<file path="src/rtl/commutator_output_if.sv">
// Pair-in / serial-out bus of the commutator output stage.
// The DUT connects through the slave modport; the source/sink side uses master.
interface commutator_output_if;
  localparam int unsigned DW = 13;

  logic                 mode;
  logic                 in_valid;
  logic                 in_ready;
  logic signed [DW-1:0] Up_in_re;
  logic signed [DW-1:0] Up_in_im;
  logic signed [DW-1:0] Low_in_re;
  logic signed [DW-1:0] Low_in_im;
  logic signed [DW-1:0] out_re;
  logic signed [DW-1:0] out_im;
  logic                 out_valid;
  logic                 out_sof;
  logic                 out_eof;

  modport slave (
    input  mode, in_valid, Up_in_re, Up_in_im, Low_in_re, Low_in_im,
    output in_ready, out_re, out_im, out_valid, out_sof, out_eof
  );

  modport master (
    output mode, in_valid, Up_in_re, Up_in_im, Low_in_re, Low_in_im,
    input  in_ready, out_re, out_im, out_valid, out_sof, out_eof
  );
endinterface

</file>
<file path="src/rtl/commutator_output.sv">
// Serialises 16 upper/lower sample pairs into a 32-point frame, either
// block ordered (uppers then buffered lowers) or interleaved (upper, lower).
module commutator_output (
  input  logic               clk,
  input  logic               rst_n,
  commutator_output_if.slave bus
);
  localparam int unsigned DW    = 13;
  localparam int unsigned NPAIR = 16;
  localparam int unsigned CW    = 4;
  localparam logic [CW-1:0] LAST = CW'(NPAIR - 1);

  typedef enum logic [2:0] {
    IDLE  = 3'd0,
    FILL  = 3'd1,
    DRAIN = 3'd2,
    ILV_A = 3'd3,
    ILV_B = 3'd4
  } state_t;

  state_t               state, state_nxt;
  logic [CW-1:0]        cnt, cnt_nxt;
  logic                 mode_q, mode_nxt;
  logic signed [DW-1:0] re_nxt, im_nxt;
  logic                 valid_nxt, sof_nxt, eof_nxt;
  logic                 buf_we;
  logic                 ready_c;
  logic                 accept;
  logic [2*DW-1:0]      lower_buf [NPAIR];
  logic [2*DW-1:0]      buf_rd;

  assign ready_c      = (state == IDLE) || (state == FILL) || (state == ILV_A);
  assign bus.in_ready = ready_c;
  assign accept       = bus.in_valid & ready_c;
  assign buf_rd       = lower_buf[cnt];

  // Next-state and next-output decode; outputs hold their value unless presenting.
  always_comb begin
    state_nxt = state;
    cnt_nxt   = cnt;
    mode_nxt  = mode_q;
    re_nxt    = bus.out_re;
    im_nxt    = bus.out_im;
    valid_nxt = 1'b0;
    sof_nxt   = 1'b0;
    eof_nxt   = 1'b0;
    buf_we    = 1'b0;

    case (state)
      IDLE: begin
        if (accept) begin
          mode_nxt  = bus.mode;
          re_nxt    = bus.Up_in_re;
          im_nxt    = bus.Up_in_im;
          valid_nxt = 1'b1;
          sof_nxt   = 1'b1;
          buf_we    = 1'b1;
          if (bus.mode) begin
            state_nxt = ILV_B;
          end else begin
            state_nxt = FILL;
            cnt_nxt   = CW'(1);
          end
        end
      end

      FILL, ILV_A: begin
        if (accept) begin
          re_nxt    = bus.Up_in_re;
          im_nxt    = bus.Up_in_im;
          valid_nxt = 1'b1;
          buf_we    = 1'b1;
          if (mode_q) begin
            state_nxt = ILV_B;
          end else if (cnt == LAST) begin
            state_nxt = DRAIN;
            cnt_nxt   = '0;
          end else begin
            cnt_nxt = cnt + CW'(1);
          end
        end
      end

      DRAIN, ILV_B: begin
        re_nxt    = buf_rd[2*DW-1:DW];
        im_nxt    = buf_rd[DW-1:0];
        valid_nxt = 1'b1;
        if (cnt == LAST) begin
          eof_nxt   = 1'b1;
          state_nxt = IDLE;
          cnt_nxt   = '0;
        end else begin
          cnt_nxt = cnt + CW'(1);
          if (state == ILV_B) begin
            state_nxt = ILV_A;
          end
        end
      end

      default: begin
        state_nxt = IDLE;
        cnt_nxt   = '0;
      end
    endcase
  end

  always_ff @(posedge clk or negedge rst_n) begin
    if (!rst_n) begin
      state         <= IDLE;
      cnt           <= '0;
      mode_q        <= 1'b0;
      bus.out_re    <= '0;
      bus.out_im    <= '0;
      bus.out_valid <= 1'b0;
      bus.out_sof   <= 1'b0;
      bus.out_eof   <= 1'b0;
    end else begin
      state         <= state_nxt;
      cnt           <= cnt_nxt;
      mode_q        <= mode_nxt;
      bus.out_re    <= re_nxt;
      bus.out_im    <= im_nxt;
      bus.out_valid <= valid_nxt;
      bus.out_sof   <= sof_nxt;
      bus.out_eof   <= eof_nxt;
    end
  end

  // Lower-lane store; every entry is rewritten before it is read in a frame.
  always_ff @(posedge clk) begin
    if (buf_we) begin
      lower_buf[cnt] <= {bus.Low_in_re, bus.Low_in_im};
    end
  end
endmodule

</file>
<file path="src/flat_wrapper.sv">
// flat-port wrapper written by rule: the top's interface ports become plain ports
module commutator_output_flat 
  (clk, rst_n, bus_mode, bus_in_valid, bus_Up_in_re, bus_Up_in_im, bus_Low_in_re, bus_Low_in_im, bus_in_ready, bus_out_re, bus_out_im, bus_out_valid, bus_out_sof, bus_out_eof);
  commutator_output_if bus_i ();
  input  logic clk;
  input  logic rst_n;
  input wire logic [$bits(bus_i.mode)-1:0] bus_mode;
  input wire logic [$bits(bus_i.in_valid)-1:0] bus_in_valid;
  input wire logic [$bits(bus_i.Up_in_re)-1:0] bus_Up_in_re;
  input wire logic [$bits(bus_i.Up_in_im)-1:0] bus_Up_in_im;
  input wire logic [$bits(bus_i.Low_in_re)-1:0] bus_Low_in_re;
  input wire logic [$bits(bus_i.Low_in_im)-1:0] bus_Low_in_im;
  output wire logic [$bits(bus_i.in_ready)-1:0] bus_in_ready;
  output wire logic [$bits(bus_i.out_re)-1:0] bus_out_re;
  output wire logic [$bits(bus_i.out_im)-1:0] bus_out_im;
  output wire logic [$bits(bus_i.out_valid)-1:0] bus_out_valid;
  output wire logic [$bits(bus_i.out_sof)-1:0] bus_out_sof;
  output wire logic [$bits(bus_i.out_eof)-1:0] bus_out_eof;
  assign bus_i.mode = bus_mode;
  assign bus_i.in_valid = bus_in_valid;
  assign bus_i.Up_in_re = bus_Up_in_re;
  assign bus_i.Up_in_im = bus_Up_in_im;
  assign bus_i.Low_in_re = bus_Low_in_re;
  assign bus_i.Low_in_im = bus_Low_in_im;
  assign bus_in_ready = bus_i.in_ready;
  assign bus_out_re = bus_i.out_re;
  assign bus_out_im = bus_i.out_im;
  assign bus_out_valid = bus_i.out_valid;
  assign bus_out_sof = bus_i.out_sof;
  assign bus_out_eof = bus_i.out_eof;
  commutator_output u_core (.clk(clk), .rst_n(rst_n), .bus(bus_i));
endmodule
</file>
<file path="config.mk">
export PLATFORM = asap7
export DESIGN_NAME = commutator_output_flat
export DESIGN_NICKNAME = d
export VERILOG_FILES = /design/src/rtl/commutator_output_if.sv /design/src/rtl/commutator_output.sv /design/src/flat_wrapper.sv
export SDC_FILE = /design/constraint.sdc
export NUM_CORES = 1
export LEC_CHECK = 0
export BUFFER_PORTS_ARGS = -buffer_cell BUFx2_ASAP7_75t_R
export CORE_ASPECT_RATIO = 0.8
export CORE_MARGIN = 0.75
export CORE_UTILIZATION = 52
export CORNER = BC
export CTS_BUF_LIST = BUFx2_ASAP7_75t_R BUFx4_ASAP7_75t_R BUFx8_ASAP7_75t_R
export DETAILED_ROUTE_END_ITERATION = 10
export PLACE_DENSITY = 0.75
export SYNTH_ARGS = -nofsm -noshare
export SYNTH_HDL_FRONTEND = slang
export SYNTH_SLANG_ARGS = --single-unit
</file>
<file path="constraint.sdc">
# times in ps, capacitances in fF
create_clock -name clk -period 490 [get_ports clk]
set_input_delay 73.5 -clock clk [delete_from_list [all_inputs] [get_ports clk]]
set_output_delay 73.5 -clock clk [all_outputs]
set_load 1 [all_outputs]
</file>
=== Word level (Yosys, flattened, before mapping) ===
Memory sizes are Yosys's and may differ from the RTL's.
Cells that the tools add are included.
Widths: inputs -> output; s select.

* Memory bits (read-only): 0
* Bits of input ports: 56
* Output and inout bits: 30
* Flip-flop bits (word level): 37
* Bits in latches: 0
* Memory bits (writable): 416
* Memories kept: 1

* Divide/modulo/power cells: 0
* $lt $le $gt $ge: 0
* Reduce and logical (&&, ||, !) cells: 11
* $mul: 0
* Equality and inequality tests: 12
* Mux-type cells: 26
* Bitwise gates (word level): 1
* $add $sub $neg: 1
* Shift-type cells: 0

{| class="wikitable"
|+ Memories
! name !! depth !! width !! rd ports !! clocked after memory_dff !! wr ports !! line !! RTL
|-
| u_core.lower_buf || 16 || 26 || 1 || 0 || 1 || commutator_output.sv:29 || <nowiki>logic [2*DW-1:0] lower_buf [NPAIR];</nowiki>
|}

{| class="wikitable"
|+ Operators by type and width
! kind !! count
|-
| $pmux 13 s2 || 2
|-
| $mux 13 || 2
|-
| $mux 3 || 7
|-
| $mux 4 || 5
|-
| $pmux 4 s3 || 1
|-
| $pmux 3 s3 || 1
|-
| $reduce_and 4->1 || 2
|-
| $mux 1 || 7
|-
| $eq 3x2->1 const B || 2
|-
| $ne 2x1->1 const B || 3
|-
| $ne 3x1->1 const B || 2
|-
| $add 4x1->4 const B || 1
|-
| $eq 4x4->1 const B || 1
|-
| $ne 2x2->1 const B || 2
|-
| $reduce_and 2->1 || 2
|-
| $reduce_or 2->1 || 2
|-
| $eq 3x1->1 const B || 1
|-
| $eq 3x3->1 const B || 1
|-
| $logic_not 3->1 || 1
|-
| $reduce_or 3->1 || 1
|-
| $logic_or 1x1->1 || 2
|-
| $pmux 1 s2 || 1
|-
| $reduce_bool 2->1 || 1
|-
| $and 1x1->1 || 1
|}

=== Longest topological paths before layout ===
Gate-level depths: netlist of the first run.

* Depth after elaboration: 8
* Gate-level depth with buffers: 9
* Depth with buffers taken out: 6

=== Worst setup path after synthesis of the first run ===
OpenSTA, ideal clock, no wires.

* Kind: input-to-reg
* Start: input bus_in_valid
* End: memory u_core.lower_buf[12][21] in the netlist's numbering
* Stages: 8
* Arrival time: 206.9 ps
* Slack: 268.1 ps
* Cells stage by stage: NAND2x2 -> AO21x1 -> BUFx6f -> OR5x1 -> BUFx6f -> BUFx6f -> NAND2x1 -> OA21x2

* Cells in the longest elaborated chain, start to end: 5

{| class="wikitable"
|+ Ends and longest elaborated chain
! item !! line !! RTL
|-
| from (decl) || flat_wrapper.sv:8 || <nowiki>input wire logic [$bits(bus_i.in_valid)-1:0] bus_in_valid;</nowiki>
|-
| $and 1x1->1 || commutator_output.sv:34 || <nowiki>assign accept = bus.in_valid & ready_c;</nowiki>
|-
| $mux 1 || commutator_output.sv:51, commutator_output.sv:68 ||
|-
| $mux 1 || -- ||
|-
| $mux 1 || commutator_output.sv:131 || <nowiki>if (buf_we) begin</nowiki>
|-
| $mux 1 (not written as such) || commutator_output.sv:132 || <nowiki>lower_buf[cnt] <= {bus.Low_in_re, bus.Low_in_im};</nowiki>
|-
| to (decl) || commutator_output.sv:29 ||
|}

No other way between the ends.

=== Worst setup path in the final report of the first run ===
* Start: register u_core.cnt[1]
* End: memory u_core.lower_buf[13][2] in the netlist's numbering

{| class="wikitable"
|+ RTL lines
! item !! line !! RTL
|-
| from (decl) || commutator_output.sv:22 || <nowiki>logic [CW-1:0] cnt, cnt_nxt;</nowiki>
|-
| from (signal assigned) || commutator_output.sv:119 || <nowiki>cnt <= cnt_nxt;</nowiki>
|}

No word-level cell before the write port.

==> flow_summary.toml, run 1 <==
[run_status]
status = "finished, final reports clean"

[clock_tree]
cts_setup_buffers = 0
ctsHoldBuffers = 0
h-tree-depth = 2
numCtsBuffers = 49
clkTransAtPathRegs_ps = 13
cts_root_buffer = "BUFx8"
clock_latency_ps = 67
ctsResizeCount = 0
clock_sinks = 453
cts_buffer_depth = 3
cts_tree = "done"

[timing]
max_freq_mhz = 2840
fin_crit_sh = 0.720
fin_crit_ps = 353
whs_ps = 21.9
drv_slew = 0
max_slew_margin = 0.351
rsz0062_at_grt = "no"
setup_slack_ps = 137
finClkSkew_ps = 4.62
worst_pin_slew_ps = 208
setup_violations = 0
hold_violations = 0
fin_setup_tns_ps = 0

[setup_path]
cp-start-kind = "register"
regToRegSetupSlack_ps = 137
path_max_fanout = 81
cp.required_ps = 552
endpoint_kind = "register"
setup.worst_path.start = "u_core.cnt[1]$_DFFE_PN0P_"
worstSetupPathType = "register to register"
r2r-start = "u_core.cnt[1]$_DFFE_PN0P_"
arrival_ps = 415

[place]
port_buffers = 85
hpwlAfterDp_microns = 4000
gp_congestion = 0.588
place_area_sq_um = 305
dp_cells = 2476
preCtsSetupSlack_ps = 137

[grt]
grt_pass1_vias = 18259
grt_first_pass_wirelength_microns = 10000
gr-usage-all-layers = 0.117
overflow = 0
grt_max_degree = 143

[power]
power_mw = 6.54
ir_worst_vdd_uv = 7040
p_int_mw = 4.41
seqPwrFrac = 0.423
power_leakage_nw = 197
p_per_area_nw_per_um2 = 20600
swShare = 0.325
pwr-share-comb = 0.405
p_switching_mw = 2.13
p_clk_frac = 0.172

[route]
viasPerCell = 8.00
first_iter_violations = 479
m4_length_microns = 713
drc = 0
drt_first_pass_iters = 4
routed_wl_microns = 6570
wire_per_inst_microns = 2.56
ant_nets = 0
wl_m3_microns = 3070
wl_m2_microns = 2620
via_count = 20508

[floorplanning]
die_w_microns = 28.6
die_h_microns = 23.2
initial_core_util = 0.523
rows = 80
ios = 86
fp.coreArea_sq_um = 584
die_area_sq_um = 663

[yosys]
netlist_area_sq_um = 306
synth.distinct_cells = 36
synth_cells = 2341
syn_area_per_cell_sq_um = 0.131
seq_area_frac_synth = 0.443
ys_ff_latch = 453
yosysWarnings = 1

[finish]
fin_cells = 2565
fin_area_sq_um = 318
drive_gt1_frac = 0.250
fin_util = 0.544
syn_to_final_growth_pct = 4.03
antenna_cells = 0
layout.nets = 2383

[worst_hold_path]
holdCritPathClass = "input port to register"
worstHoldStart = "bus_mode"

[job]
maxCapViolCount = 0
[cells by family (layout without fill, tap and decap cells)]
logic type | Yosys count | after routing | share of synthesized area
AOI/OAI and AO/OA | 793 | 793 | 0.264
and+or+nand+nor | 734 | 734 | 0.214
DFF | 453 | 453 | 0.443
buffers and inverters | 358 | 345 | 0.0777
xor gates and xnor gates | 2 | 2 | 0.00105
other | 1 | 37 | 0.000143
[routing by layer]
layer	vias to the layer above	GRT usage	share of wire
M1	7770	-	-
M2	11305	0.292	0.40
M3	1271	0.232	0.47
M4	146	0.0255	0.11
M5	8	0.0219	0.025
M6	8	0	0
M7	-	0	0.0011
[power by group through the flow]
stage                     Combinational (mW)  Sequential (mW)  Clock (mW)
after detailed placement                2.61             2.81           0
after global routing                    2.75             2.79        1.17
after global placement                  2.58             2.80           0
after CTS                               2.62             2.76        1.13
final                                   2.65             2.76        1.12
after floorplan                         2.37             2.76           0
[cells in the mapped netlist, drive strengths merged]
master	count	area (sq um)
OR5	1	0.117
NAND2	214	18.8
AO221	1	0.146
AND4	11	1.12
AND5	3	0.700
OA21	111	11.3
AND2	8	0.700
XNOR2	1	0.160
OR3	2	0.175
AOI21	7	0.816
AO222	22	3.85
AO32	2	0.233
OA22	23	3.35
OAI21	95	11.1
OR2	94	8.22
AND3	29	2.54
BUF	212	17.4
AO21	419	36.7
OR4	29	2.97
DFFASRHQN	37	14.0
DFFHQN	416	121
XOR2	1	0.160
INV	146	6.42
OA211	107	12.5
TIEHI	1	0.0437
AO33	6	0.875
NOR2	343	30.1
[path summary, 6_finish.rpt]
kind | end | cells after the start
setup / recovery | u_core.lower_buf[13][2]$_DFFE_PP_ | 6
hold / removal | u_core.mode_q$_DFFE_PN0P_ | 2
setup reg to reg | u_core.lower_buf[13][2]$_DFFE_PP_ | 6
hold reg to reg | u_core.lower_buf[14][24]$_DFFE_PP_ | 1
max in group asynchronous | u_core.bus.out_sof$_DFF_PN0_ | 1
min in group asynchronous | u_core.bus.out_valid$_DFF_PN0_ | 1
[registers in the layout, summed over array words and instances (netlist names)]
register              flops
u_core.bus.out_eof        1
u_core.bus.out_im        13
u_core.bus.out_re        13
u_core.bus.out_sof        1
u_core.bus.out_valid      1
u_core.cnt                4
u_core.lower_buf        416
u_core.mode_q             1
u_core.state              3
[worst max-delay path, stage by stage, from the launching register on]
cell	delay, ps
DFFASRHQNx1	65
BUFx6f	28
BUFx16f	38
AND4x2	69
BUFx6f	29
NOR2x1	15
AO21x1	18
[cells in the final DEF, fill, tap and decap left out, types with 15 or more instances in the layout]
| master | n |
|---|---|
| AO21x1 | 419 |
| DFFHQNx1 | 416 |
| NOR2x1 | 342 |
| NAND2x1 | 213 |
| INVx1 | 144 |
| OA21x2 | 111 |
| OA211x2 | 107 |
| BUFx2 | 107 |
| OAI21x1 | 95 |
| OR2x2 | 94 |
| BUFx8 | 62 |
| DFFASRHQNx1 | 37 |
| TIEHIx1 | 37 |
| AND3x1 | 27 |
| OR4x1 | 26 |
| OA22x2 | 23 |
| AO222x2 | 22 |
| BUFx3 | 15 |
[cell type report]
cell class / count / area (sq um)
sequential: 453 / 135
multi-input combinational: 1529 / 147
timing repair buffer: 111 / 9.29
tap: 201 / 5.86
inverter: 146 / 6.44
tie: 37 / 1.62
clock buffer: 84 / 12.5
clock inverter: 4 / 0.277
fill: 2862 / 266
Note: power is estimated with default switching activity, not from simulation.
==> inputs of run 2 (changes only) <==
ABC_AREA = 1   (was default)
PLACE_DENSITY = 0.78   (was 0.75)
clock period = 320 ps   (was 490 ps; I/O delays follow)
==> run 2 against run 1 <==
Net effect:
- largest power group is now combinational cells
- combinational power is 62% higher
- final cell count increased by 18%
- final area grew 10%
- the flow now finishes with violations (negative setup slack)
- largest cell class unchanged
- critical path depth up 1
- worst setup slack worse by 150 ps
- sequential power grew 38%
==> flow_summary.toml, run 2 <==
[yosys]
async_reset_ff_frac = 0.0817
synth.top_cells.by_count = "NAND2x1 (501), DFFHQNx1 (416), INVx1 (380)"
ys_ff_latch = 453
yosysWarnings = 1
synth_top_cell_by_area = "DFFHQNx1"
syn_area_per_cell_sq_um = 0.122
synth.distinct_cells = 27
netlist_area_sq_um = 331
synth_cells = 2708
synthTopCellsByArea = "DFFHQNx1 (37%), NAND2x1 (13%), AO21x1 (9.1%)"
synth_flop_cell = "DFFHQNx1"
seq_area_frac_synth = 0.409
synth_top_area_share = 0.367
synth.most_common_cell = "NAND2x1"

[clock_tree]
cts_setup_buffers = 0
clock_sinks = 453
clkTransAtPathRegs_ps = 13
cts_root_buffer = "BUFx8"
h-tree-depth = 2
cts_buffer_depth = 3
numCtsBuffers = 49
cts_tree = "done"
clock_latency_ps = 68

[grt]
grt_max_degree = 79
overflow = 0
gr-usage-all-layers = 0.113
grt_first_pass_wirelength_microns = 10600
grt_pass1_vias = 20606

[route]
drt_first_pass_iters = 4
first_iter_violations = 467
wire_per_inst_microns = 2.22
via_count = 22282
viasPerCell = 7.35
ant_nets = 0
drc = 0
routed_wl_microns = 6730

[timing]
whs_ps = 4.47
setup_slack_ps = -10.5
fin_crit_ps = 331
fin_setup_tns_ps = -30.1
worst_pin_slew_ps = 309
max_slew_margin = 0.0334
hold_violations = 0
max_freq_mhz = 3030
drv_slew = 0
setup_violations = 4
fin_crit_sh = 1.03
finClkSkew_ps = 5.03
rsz0062_at_grt = "no"

[job]
maxCapViolCount = 0

[power]
power_leakage_nw = 212
ir_worst_vdd_uv = 11200
power_mw = 9.73
p_per_area_nw_per_um2 = 27700

[run_status]
status = "complete, but fails checks"
violations = "negative setup slack"

[setup_path]
worstSetupPathType = "register to register"
r2r-start = "u_core.cnt[1]$_DFFE_PN0P_"
regToRegSetupSlack_ps = -11
path_max_fanout = 78
ff2ff_path_depth = 7
crit-reg2reg-capture = "u_core.bus.out_im[6]$_DFFE_PN0P_"
cp-start-kind = "register"
arrival_ps = 383
endpoint_kind = "register"
cp.required_ps = 373

[finish]
largest_reg_flops = 416
antenna_cells = 0
layout.nets = 2848
top_regs = "u_core.lower_buf: 416 flops, u_core.bus.out_im: 13 flops, u_core.bus.out_re: 13 flops"
final_cell_mix = "NAND2x1 (501), DFFHQNx1 (416), INVx1 (379)"
layout_commonest_cell = "NAND2x1"
largest_register = "u_core.lower_buf"
syn_to_final_growth_pct = 6.17
drive_gt1_frac = 0.146

[floorplanning]
die_h_microns = 24.1
die_w_microns = 29.7
ios = 86
initial_core_util = 0.524
rows = 83
fp.coreArea_sq_um = 632
die_area_sq_um = 715

[worst_hold_path]
min_to = "u_core.bus.out_im[0]$_DFFE_PN0P_"
min_path_cells = 4
worstHoldStart = "bus_Up_in_im[0]"
holdCritPathClass = "input port to register"

[place]
gp_congestion = 0.555
hpwlAfterDp_microns = 4370
port_buffers = 85
## run 2: changes by cell type in the layout (fill, tap and decap cells not counted), moves of 53 or more
cell / before / now
NAND2x1: 213 / 501
AOI21x1: 7 / 156
OAI22x1: 0 / 53
OR2x2: 94 / 0
OA211x2: 107 / 0
AO21x1: 419 / 344
INVx1: 144 / 379
## run 2: layout make-up
class,instances,area (sq um)
Clock buffer,76,11.1
Clock inverter,7,0.758
Fill cell,3095,280
Inverter,382,16.8
Multi-Input combinational cell,1683,164
Sequential cell,453,135
Tap cell,208,6.07
Tie cell,37,1.62
Timing Repair Buffer,186,15.7
## run 2: cell families after synthesis
| group | after synthesis | share of synthesized area |
|---|---|---|
| other | 1 | 0.000132 |
| XOR/XNOR | 1 | 0.000485 |
| flip-flops | 453 | 0.409 |
| AND/OR/NAND/NOR | 884 | 0.244 |
| AO/OA/AOI/OAI | 798 | 0.251 |
| buffers and inverters | 571 | 0.0955 |
## run 2: metrics by stage
stage	std cells	utilization	setup WS, ps	instance area, sq um
after global placement	2909	0.533	51.8	337
after CTS	3031	0.556	48.4	351
after global routing	3032	0.556	34.3	351
after detailed placement	2909	0.533	47.1	337
after floorplan	2744	-	97.6	332
final	3032	0.556	-10.5	351
## run 2: repair_timing
action	4_1_cts	5_1_grt
endpoints found under the hold margin	112	3
endpoints found under the setup margin	0	0
hold buffers	39	1
resized for setup	0	0
## run 2: worst max-delay path, stage by stage (launching register included)
cell and delay [ps]:
DFFASRHQNx1 75, INVx3 15, BUFx6f 37, AOI21x1 39, OAI21x1 14, NAND3x1 21, OAI21x1 10, NAND2x1 8
## run 2: where the power goes
group | switching [mW] | internal (mW)
combinational | 2.65 | 1.64
sequential | 0.348 | 3.47
clock | 0.761 | 0.860
## run 2: how the worst max path moves through the flow
stage / startpoint / to / slack (ps) / cells past startpoint
2_1_floorplan: u_core.state[2]$_DFFE_PN0P_ / u_core.lower_buf[14][14]$_DFFE_PP_ / 98 / 9
3_3_place_gp: u_core.state[2]$_DFFE_PN0P_ / u_core.lower_buf[14][3]$_DFFE_PP_ / 52 / 9
3_5_place_dp: u_core.state[2]$_DFFE_PN0P_ / u_core.lower_buf[14][11]$_DFFE_PP_ / 47 / 9
4_1_cts: u_core.state[2]$_DFFE_PN0P_ / u_core.lower_buf[14][3]$_DFFE_PP_ / 48 / 9
5_1_grt: u_core.state[2]$_DFFE_PN0P_ / u_core.lower_buf[2][6]$_DFFE_PP_ / 34 / 9
6_report: u_core.cnt[1]$_DFFE_PN0P_ / u_core.bus.out_im[6]$_DFFE_PN0P_ / -11 / 7
## run 2: layer usage
metal,vias to the layer above,wire length [microns],track usage
M1,8600,-,-
M2,12228,2460,0.271
M3,1281,3410,0.240
M4,171,705,0.0181
M5,2,146,0.0197
M6,0,1,0
M7,-,0,0
==> inputs of run 3 (changes only) <==
SETUP_SLACK_MARGIN = 5.0   (was default)
SKIP_CTS_REPAIR_TIMING = 1   (was default)
==> run 3 against run 2 <==
Net effect:
- routed wire length is 0.27% higher
- final area decreased by 0.15%
- critical endpoint unchanged
- largest power group unchanged
- highest routed layer is now M5
- hold slack worse by 1.7 ps
- maximum frequency shrank 0.58%
- the run still ends with negative setup slack unresolved
- critical path type unchanged
==> flow_summary.toml, run 3 (synthesis results as in run 2) <==
[finish]
drive_gt1_frac = 0.144
antenna_cells = 0
syn_to_final_growth_pct = 6.02
multi_input_area_sq_um = 164
seqCellArea_sq_um = 135
final_cell_mix = "NAND2x1 (501), DFFHQNx1 (416), INVx1 (379)"
fin_cells = 3025
top_regs = "u_core.lower_buf: 416 flops, u_core.bus.out_im: 13 flops, u_core.bus.out_re: 13 flops"
fin_area_sq_um = 351
layout.nets = 2841
n_fill_cell = 3092
largest_reg_flops = 416
layout_commonest_cell = "NAND2x1"
largest_register = "u_core.lower_buf"

[clock_tree]
h-tree-depth = 2
clock_latency_ps = 68
clock_sinks = 453
cts_tree = "done"
numCtsBuffers = 49
clkTransAtPathRegs_ps = 13
cts_root_buffer = "BUFx8"
cts_buffer_depth = 3

[setup_path]
cp.required_ps = 373
setup.worst_path.start = "u_core.cnt[1]$_DFFE_PN0P_"
endpoint_kind = "register"
ff2ff_path_depth = 7
r2r-start = "u_core.cnt[1]$_DFFE_PN0P_"
crit_path_max_incr_delay_ps = 75
path_max_fanout = 78
cp-start-kind = "register"
crit_chain = "INVx3 -> BUFx6f -> AOI21x1 -> OAI21x1 -> NAND3x1 -> OAI21x1 -> NAND2x1"
arrival_ps = 385
path_buf_inv = 2
worstSetupPathType = "register to register"
path_depth = 7
regToRegSetupSlack_ps = -12
cp_common_cell = "OAI21x1"
crit_end = "u_core.bus.out_im[6]$_DFFE_PN0P_"
crit-reg2reg-capture = "u_core.bus.out_im[6]$_DFFE_PN0P_"
crit_path_top_delay_cell = "DFFASRHQNx1"
critPathTopFamily = "flip-flops"

[grt]
overflow = 0
grt_pass1_vias = 20420
gr-usage-all-layers = 0.113
grt_first_pass_wirelength_microns = 10500
grt_max_degree = 79

[floorplanning]
ios = 86
die_h_microns = 24.1
die_area_sq_um = 715
rows = 83
die_w_microns = 29.7
fp.coreArea_sq_um = 632
initial_core_util = 0.524

[route]
routed_wl_microns = 6740
via_count = 22300
wl_m3_microns = 3430
viasPerCell = 7.37
drc = 0
first_iter_violations = 498
wire_per_inst_microns = 2.23
drt_first_pass_iters = 4
m4_length_microns = 691
wl_m2_microns = 2480
ant_nets = 0

[place]
gp_congestion = 0.555
dp_cells = 2909
hpwlAfterDp_microns = 4370
place_area_sq_um = 337
port_buffers = 85
preCtsSetupSlack_ps = 47.1

[timing]
rsz0062_at_grt = "no"
drv_slew = 0
setup_slack_ps = -12.5
fin_crit_sh = 1.04
worst_pin_slew_ps = 320
fin_setup_tns_ps = -34.8
hold_violations = 0
finClkSkew_ps = 5.05
max_slew_margin = 0.000772
setup_violations = 5
fin_crit_ps = 332
max_freq_mhz = 3010
whs_ps = 2.74

[run_status]
violations = "negative setup slack"
status = "complete, but fails checks"

[power]
ir_worst_vdd_uv = 11200
p_per_area_nw_per_um2 = 27800
power_leakage_nw = 211

[job]
maxCapViolCount = 0

[worst_hold_path]
holdCritPathClass = "input port to async pin"
## run 3: layout make-up
cell class	count	area share
Clock buffer	76	0.0316
Tie cell	37	0.00461
Timing Repair Buffer	179	0.0434
Inverter	382	0.0479
Tap cell	208	0.0173
Multi-Input combinational cell	1683	0.467
Sequential cell	453	0.386
Clock inverter	7	0.00216
## run 3: metrics by stage
| stage | total power, mW | util |
|---|---|---|
| floorplan | 7.62 | - |
| global placement | 8.07 | 0.533 |
| detailed placement | 8.13 | 0.533 |
| CTS | 9.70 | 0.551 |
| global route | 10.0 | 0.555 |
| finish | 9.74 | 0.555 |
## run 3: worst register-to-register path, stage by stage (launching register included)
cell	delay, ps
DFFASRHQNx1	75
INVx3	15
BUFx6f	33
AOI21x1	139
OAI21x1	14
NAND3x1	22
OAI21x1	11
NAND2x1	9
## run 3: routing by layer
| layer | share of wire | vias up | GRT usage |
|---|---|---|---|
| M7 | 0 | - | 0 |
| M6 | 0 | 0 | 0 |
| M5 | 0.021 | 0 | 0.0195 |
| M4 | 0.10 | 161 | 0.0184 |
| M3 | 0.51 | 1250 | 0.238 |
| M2 | 0.37 | 12303 | 0.270 |
| M1 | - | 8586 | - |
## run 3: power breakdown
| part | switching [mW] | leakage (nW) | total [mW] | internal (mW) |
|---|---|---|---|---|
| Clock | 0.762 | 9.59 | 1.62 | 0.860 |
| Combinational | 2.65 | 133 | 4.29 | 1.64 |
| Sequential | 0.348 | 68.9 | 3.82 | 3.47 |
## run 3: worst min-delay path by stage
| stage | start | to | slack [ps] |
|---|---|---|---|
| final | rst_n | u_core.bus.out_im[11]$_DFFE_PN0P_ | 3 |
| after global routing | bus_Up_in_re[12] | u_core.bus.out_re[12]$_DFFE_PN0P_ | 0.05 |
| after CTS | bus_mode | u_core.mode_q$_DFFE_PN0P_ | -7 |
| after detailed placement | u_core.lower_buf[6][13]$_DFFE_PP_ | u_core.lower_buf[6][13]$_DFFE_PP_ | 45 |
| after global placement | u_core.lower_buf[15][23]$_DFFE_PP_ | u_core.lower_buf[15][23]$_DFFE_PP_ | 45 |
| after floorplan | rst_n | u_core.bus.out_eof$_DFF_PN0_ | 31 |
